`src/rtl/cskipa_seq_ctrl.sv`:
```
// cskipa_seq_ctrl: wide unsigned adder built by time-multiplexing one
// SLICE_W-bit carry-skip slice over NUM_SLICES cycles, LSB slice first.
// Operands come in and the result goes out over valid/ready handshakes.
// Optional feature: define CSKIP_SEQ_OVF_EN to add the signed-overflow
// output ovf.
module cskipa_seq_ctrl #(
    parameter int SLICE_W    = 12,
    parameter int NUM_SLICES = 4,
    localparam int TOT_W     = SLICE_W * NUM_SLICES
) (
    input  logic             clk,
    input  logic             rst,
    input  logic             in_valid,
    output logic             in_ready,
    input  logic [TOT_W-1:0] i_add_term1,
    input  logic [TOT_W-1:0] i_add_term2,
    input  logic             cin,
    output logic             out_valid,
    input  logic             out_ready,
    output logic [TOT_W-1:0] sum,
    output logic             cout,
    output logic             busy
`ifdef CSKIP_SEQ_OVF_EN
    ,
    output logic             ovf
`endif
);

    localparam int NBLK  = SLICE_W / 4;
    localparam int IDX_W = (NUM_SLICES > 1) ? $clog2(NUM_SLICES) : 1;
    localparam logic [IDX_W-1:0] LAST_IDX = IDX_W'(NUM_SLICES - 1);

    typedef enum logic [1:0] {IDLE, RUN, DONE} state_t;

    state_t             state_q;
    logic [TOT_W-1:0]   a_q, b_q, sum_q;
    logic [IDX_W-1:0]   idx_q;
    logic               carry_q, cout_q;
    logic               in_ready_q, out_valid_q, busy_q;
`ifdef CSKIP_SEQ_OVF_EN
    logic               ovf_q;
`endif

    // Slice datapath signals (combinational)
    logic [SLICE_W-1:0] slice_a, slice_b, prop, gen, sum_d;
    logic               carry_d, blk_cin, rip_c, blk_p;

    // Carry-skip slice: ripple inside each 4-bit block, skip mux across it.
    always_comb begin
        // NOTE: every variable gets a default before any conditional or loop
        // update, so no path leaves a value held and no latch is inferred.
        slice_a = a_q[int'(idx_q) * SLICE_W +: SLICE_W];
        slice_b = b_q[int'(idx_q) * SLICE_W +: SLICE_W];
        prop    = slice_a ^ slice_b;
        gen     = slice_a & slice_b;
        sum_d   = '0;
        carry_d = carry_q;
        blk_cin = 1'b0;
        rip_c   = 1'b0;
        blk_p   = 1'b0;
        // NOTE: blocking assignments here are deliberate: each loop step must
        // see the carry produced by the step before it within the same cycle.
        for (int blk = 0; blk < NBLK; blk++) begin
            blk_cin = carry_d;
            rip_c   = carry_d;
            blk_p   = &prop[blk*4 +: 4];
            for (int j = 0; j < 4; j++) begin
                sum_d[blk*4 + j] = prop[blk*4 + j] ^ rip_c;
                rip_c            = gen[blk*4 + j] | (prop[blk*4 + j] & rip_c);
            end
            carry_d = blk_p ? blk_cin : rip_c;
        end
    end

    // Operand shadow registers, loaded on the input handshake.
    always_ff @(posedge clk) begin
        // NOTE: these are not reset: they are only read in RUN, which is
        // always entered through the load below, so a reset value is unused.
        if (state_q == IDLE && in_valid && in_ready_q) begin
            a_q <= i_add_term1;
            b_q <= i_add_term2;
        end
    end

    // Control FSM with registered handshake/status outputs and result regs.
    always_ff @(posedge clk) begin
        if (rst) begin
            state_q     <= IDLE;
            idx_q       <= '0;
            carry_q     <= 1'b0;
            sum_q       <= '0;
            cout_q      <= 1'b0;
            in_ready_q  <= 1'b1;
            out_valid_q <= 1'b0;
            busy_q      <= 1'b0;
`ifdef CSKIP_SEQ_OVF_EN
            ovf_q       <= 1'b0;
`endif
        end else begin
            case (state_q)
                IDLE: begin
                    if (in_valid && in_ready_q) begin
                        carry_q    <= cin;
                        idx_q      <= '0;
                        in_ready_q <= 1'b0;
                        busy_q     <= 1'b1;
                        state_q    <= RUN;
                    end
                end
                RUN: begin
                    sum_q[int'(idx_q) * SLICE_W +: SLICE_W] <= sum_d;
                    carry_q <= carry_d;
                    if (idx_q == LAST_IDX) begin
                        cout_q      <= carry_d;
                        idx_q       <= '0;
                        out_valid_q <= 1'b1;
                        state_q     <= DONE;
`ifdef CSKIP_SEQ_OVF_EN
                        // Carry into the MSB recovered from its sum bit.
                        ovf_q <= (sum_d[SLICE_W-1] ^ prop[SLICE_W-1]) ^ carry_d;
`endif
                    end else begin
                        idx_q <= idx_q + 1'b1;
                    end
                end
                DONE: begin
                    if (out_ready) begin
                        out_valid_q <= 1'b0;
                        in_ready_q  <= 1'b1;
                        busy_q      <= 1'b0;
                        state_q     <= IDLE;
                    end
                end
                default: begin
                    state_q     <= IDLE;
                    in_ready_q  <= 1'b1;
                    out_valid_q <= 1'b0;
                    busy_q      <= 1'b0;
                end
            endcase
        end
    end

    assign in_ready  = in_ready_q;
    assign out_valid = out_valid_q;
    assign busy      = busy_q;
    assign sum       = sum_q;
    assign cout      = cout_q;
`ifdef CSKIP_SEQ_OVF_EN
    assign ovf       = ovf_q;
`endif

endmodule

```
`config.mk`:
```
export PLATFORM = ihp-sg13g2
export DESIGN_NAME = cskipa_seq_ctrl
export DESIGN_NICKNAME = d
export VERILOG_FILES = /design/src/rtl/cskipa_seq_ctrl.sv
export SDC_FILE = /design/constraint.sdc
export NUM_CORES = 1
export LEC_CHECK = 0
export BUFFER_PORTS_ARGS = -buffer_cell sg13g2_buf_4
export CAP_MARGIN = 40
export CELL_PAD_IN_SITES_DETAIL_PLACEMENT = 1
export CELL_PAD_IN_SITES_GLOBAL_PLACEMENT = 1
export CORE_MARGIN = 22
export CORE_UTILIZATION = 40
export DETAILED_ROUTE_END_ITERATION = 8
export MAX_ROUTING_LAYER = Metal4
export PLACE_DENSITY_LB_ADDON = 0.1
export SLEW_MARGIN = 20
export SYNTH_ARGS = -nofsm -noshare
export SYNTH_HDL_FRONTEND = slang
export SYNTH_SLANG_ARGS = --single-unit
```
`constraint.sdc`:
```
create_clock -name clk -period 5.5 [get_ports clk]
set_input_delay 0.275 -clock clk [delete_from_list [all_inputs] [get_ports clk]]
set_output_delay 0.275 -clock clk [all_outputs]
set_load 0.02 [all_outputs]
```
# Yosys cells after proc, flatten, opt, wreduce, memory -nomap -nowiden
# Cells that the tools add are included.
dict set report word_totals {
  ff_bits 153
  in_bits 101
  output_inout_bits 52
}
dict set report op_classes {
  add_sub_neg 2
  n_mul 1
  eq_ne 6
  n_shift 4
  mux 21
  bitwise 40
  n_reduce_logical 13
}
# op n
set op_table {}
lappend op_table {{$shiftx 48x32->12} 2}
lappend op_table {{$bwmux 48} 1}
lappend op_table {{$shift 12x33->48 const A} 1}
lappend op_table {{$shiftx 12x33->48} 1}
lappend op_table {{$neg 6->33} 1}
lappend op_table {{$and 1x1->1} 12}
lappend op_table {{$and 12x12->12} 1}
lappend op_table {{$or 1x1->1} 12}
lappend op_table {{$reduce_and 4->1} 3}
lappend op_table {{$xor 1x1->1} 12}
lappend op_table {{$xor 12x12->12} 1}
lappend op_table {{$mux 2} 5}
lappend op_table {{$mux 1} 9}
lappend op_table {{$pmux 1 s3} 3}
lappend op_table {{$reduce_and 3->1} 3}
lappend op_table {{$pmux 2 s3} 1}
lappend op_table {{$eq 2x2->1 const B} 2}
lappend op_table {{$mul 2x2->4 const B} 1}
lappend op_table {{$ne 2x2->1 const B} 2}
lappend op_table {{$pmux 2 s2} 1}
lappend op_table {{$reduce_and 2->1} 2}
lappend op_table {{$logic_and 1x1->1} 3}
lappend op_table {{$add 2x1->2 const B} 1}
lappend op_table {{$eq 2x1->1 const B} 1}
lappend op_table {{5 further kinds} 6}

# Longest topological paths before layout
dict set report logic_depth {
  ltp_word 31
  depth_mapped 13
}

# Worst setup path after synthesis
# Ideal clock, no wire load.
dict set report synth_path {
  path_kind {reg-to-reg}
  start {register idx_q[0]}
  end {register sum_q[45], in the netlist sum[45]}
  setup_time_ns 0.124
  arrival_time_ns 1.688
  t_required_ns 5.376
  path_slack_ns 3.687
  stages_incl_launch_ff 13
  synth_period_minus_slack_ns 1.813
  path_cell_list {dfrbpq_1 -> buf_16 -> buf_16 -> mux4_1 -> nand2_2 -> nand3_1 -> o21ai_1 -> a221oi_1 -> o21ai_1 -> buf_4 -> xnor2_1 -> nand2_1 -> a21oi_2}
}
dict set report synth_between {
  elab_chain_len 30
  word_cells_on_any_way 47
  cone_classes {add/sub: 1; mul: 1; shift: 4; mux: 3; bitwise: 36; reduce/logical: 2}
}
# item line
set synth_lines {}
lappend synth_lines {{from (decl)} 37} ;# logic [IDX_W-1:0] idx_q;
lappend synth_lines {{from (signal assigned)} 123} ;# idx_q <= idx_q + 1'b1;
lappend synth_lines {{$mul 2x2->4 (*)} {52, 53, 111}}
lappend synth_lines {{$shiftx 48x32->12, on equally long branches} {52, 53}}
lappend synth_lines {{$xor 12x12->12} 54} ;# prop = slice_a ^ slice_b;
lappend synth_lines {{$and 1x1->1} 69} ;# rip_c = gen[blk*4 + j] | (prop[blk*4 + j] & rip_c);
lappend synth_lines {{$or 1x1->1} 69}
lappend synth_lines {{$and 1x1->1} 69}
lappend synth_lines {{$or 1x1->1} 69}
lappend synth_lines {{$and 1x1->1} 69}
lappend synth_lines {{[14 not listed]} -}
lappend synth_lines {{$or 1x1->1} 69}
lappend synth_lines {{$and 1x1->1} 69}
lappend synth_lines {{$or 1x1->1} 69}
lappend synth_lines {{$and 1x1->1} 69}
lappend synth_lines {{$or 1x1->1} 69}
lappend synth_lines {{$xor 1x1->1} 68} ;# sum_d[blk*4 + j] = prop[blk*4 + j] ^ rip_c;
lappend synth_lines {{$shiftx 12x33->48} 111} ;# sum_q[int'(idx_q) * SLICE_W +: SLICE_W] <= sum_d;
lappend synth_lines {{$bwmux 48 (*)} 111}
lappend synth_lines {{to (signal, indexed assignment)} 111}
lappend synth_lines {{to (decl)} 36} ;# logic [TOT_W-1:0] a_q, b_q, sum_q;
# Every way passes the cells marked *; elsewhere a longest branch is shown, timed or not.
# A chain may end at the register's enable or synchronous reset.

# Worst setup path after layout
dict set report layout_path {
  start {register idx_q[0]}
  end {register sum_q[9], in the netlist sum[9]}
}
# Same word-level chain as after synthesis.

==> results.py <==
metrics = {
    "sta": {
        "rsz0062_at_grt": "no",
        "slew_headroom_pct": 84.3,
        "tightest_slew_ps": 394,
        "drv_fanout": 1,
        "max_freq_ghz": 0.327,
        "finalMaxSlewViolations": 0,
        "setup_viol": 0,
        "finClkSkew_ps": 6.37,
        "post-route-period-util_pct": 55.6,
        "tns_ps": 0,
        "hold_ws_ps": 98.6,
        "final_hold_viol_count": 0,
        "min_period_ps": 3060,
        "fin_ws_ps": 2440,
    },
    "worst_hold_path": {
        "hp-class": "input pin to register",
        "holdPathStages": 2,
    },
    "cells_and_area": {
        "fin_cells": 987,
        "nNetsFinal": 1083,
        "antenna-diode-count": 0,
        "post-route-util_pct": 54.8,
        "final_cell_mix": "153 x dfrbpq_1, 153 x tiehi, 152 x buf_4",
        "num-fill-cells": 2080,
        "drive_above_1_share_pct": 20.9,
        "syn2layout_area_growth_pct": 35.8,
    },
    "clock_network": {
        "h-tree-depth": 5,
        "cts_resized": 0,
        "postCtsSetupBuffers": 0,
        "numCtsBuffers": 49,
        "clock_latency_ps": 370,
        "cts_tree": "done",
        "cts.path.max_buffers": 3,
        "hold_buffers": 0,
        "clock_sinks": 153,
        "clk_pin_slew_ps": 30,
        "cts_root_buf": "buf_8",
    },
    "die": {
        "row_count": 48,
        "core_area_mm2": 0.0331,
        "fp.dieW_um": 227,
        "initial_utilization_pct": 40.3,
        "ios": 153,
        "dieArea_mm2": 0.0514,
        "die_h_um": 227,
        "taps": 0,
    },
    "synth": {
        "synth.avg_cell_area_um2": 21.6,
        "ys_warn_count": 1,
        "synth_area_leaders": "dfrbpq_1 56%, mux2_1 13%, mux4_1 6.9%, nand2_1 4.7%, a21oi_1 3.9%",
        "synth_cells": 619,
        "syn_area_mm2": 0.0133,
        "synth-main-ff-cell": "dfrbpq_1",
        "synth_seq_cells": 153,
        "ys_seq_area_share_pct": 56.2,
        "yosysUniqueCellTypes": 30,
        "synth_top_area_share_pct": 56.2,
        "synth_largest_area_cell": "dfrbpq_1",
    },
    "detailed_routing": {
        "dr_wl_metal4_um": 225,
        "drc": 0,
        "viasPerCell": 5.50,
        "metal2_length_um": 15500,
        "ant_nets": 0,
        "post_drt_wl_per_cell_um": 30.2,
        "metal3_length_um": 14100,
        "drtIter0Drc": 221,
        "finalWirelength_um": 29800,
        "vias": 5430,
        "first_pass_iters": 4,
    },
    "critical_path": {
        "required_ps": 5740,
        "worstPathCellList": "buf_1 > buf_1 > mux4_1 > nand2_1 > nand3_1 > o21ai_1 > a221oi_1 > o21ai_1 > buf_1 > xnor2_1 > nand2_1 > a21oi_2",
        "cpMostUsedCell": "buf_1",
        "path_max_fanout": 8,
        "crit_type": "register to register",
        "cp-start-kind": "register",
        "crit_path_end_kind": "register",
        "max_stage_delay_ps": 400,
        "cpMaxStageDelayCell": "buf_1",
        "worstPathArrival_ps": 3300,
        "reg2regPathDepth": 12,
    },
    "pwr": {
        "p_leak_nw": 983,
        "p_per_area_mw_per_mm2": 200,
        "vdd.ir_drop.worst_mv": 3.66,
    },
    "grt": {
        "grt.total_usage_pct": 11.0,
        "grt_start_max_net_pins": 17,
        "antenna_found_initial": 0,
        "grt_pass1_wl_um": 45800,
        "first_global_vias": 6216,
        "grt_overflow_total": 0,
    },
    "placement": {
        "dp_hpwl_um": 24000,
        "pre_cts_ws_ps": 2400,
        "finalWeightedCongestion": 0.713,
        "dp.cells": 931,
        "port_buffers": 152,
    },
    "run_status": {
        "violations": "fanout limit",
        "status": "finished, violations left",
    },
    "flow_run": {
        "maxCapViolCount": 0,
    },
}
==> cell usage after synthesis (all sizes together) (12+ instances only) <==
cell,instances
mux2,96
o21ai,28
a21oi,62
and2,13
dfrbpq,153
nand2,88
xnor2,16
mux4,24
nand3,20
nor3,12
buf,44
nor2,13
==> worst paths after layout <==
check	startpoint	endpoint	slack, ps
hold / removal	i_add_term1[44]	a_q[44]$_DFFE_PP_	100
setup / recovery	idx_q[0]$_SDFFE_PP0P_	sum[9]$_SDFFE_PP0P_	2440
setup reg to reg	idx_q[0]$_SDFFE_PP0P_	sum[9]$_SDFFE_PP0P_	2440
hold reg to reg	out_valid$_SDFFE_PP0P_	out_valid$_SDFFE_PP0P_	290
==> worst max-delay path: cells and delay by family (launching register included) <==
kind	cells	cell delay [ps]
buffers and inverters	3	930
AOI/OAI and AO/OA	4	840
muxes	1	370
and+or+nand+nor	3	300
DFF	1	280
xor gates and xnor gates	1	220
==> layer usage <==
layer | track usage (%) | part of all wire, % | vias up
Metal1 | - | - | 2915
Metal2 | 18.7 | 52 | 2473
Metal3 | 13.4 | 47 | 42
Metal4 | 0 | 0.75 | 0
Metal5 | - | 0 | -
==> through the flow <==
step	power, mW	cell area, um2
floorplan	2.17	14400
global placement	2.37	16600
detailed placement	2.39	16600
CTS	3.65	18100
global route	3.77	18100
finish	3.62	18100
==> where the power goes <==
part | switching, mW | total (mW) | internal [mW]
Combinational | 0.314 | 0.588 | 0.274
Sequential | 0.0695 | 1.78 | 1.71
Clock | 0.385 | 1.25 | 0.865
==> layout make-up <==
class	instances	area, um2	area share, %
timing repair buffer	204	2580	14.3
tie	153	1110	6.13
clock inverter	7	38.1	0.210
inverter	10	54.4	0.300
sequential	153	7500	41.4
clock buffer	49	1500	8.30
multi-input combinational	411	5340	29.5
==> cell families (layout without fill, tap and decap cells) <==
family,Yosys count,in the layout,share of synthesized area (%)
DFF,153,153,56.2
AOI/OAI and AO/OA,106,106,7.85
buffers and inverters,54,270,3.75
other,1,153,0.0544
muxes,120,120,19.9
and+or+nand+nor,163,163,9.87
xor gates and xnor gates,22,22,2.39
==> state kept, by name, indices dropped and copies added, names as in the netlist <==
signal	count
a_q	48
out_valid	1
sum	48
cout	1
state_q	2
b_q	48
carry_q	1
busy	1
in_ready	1
idx_q	2
(Power assumes the default switching activity.)
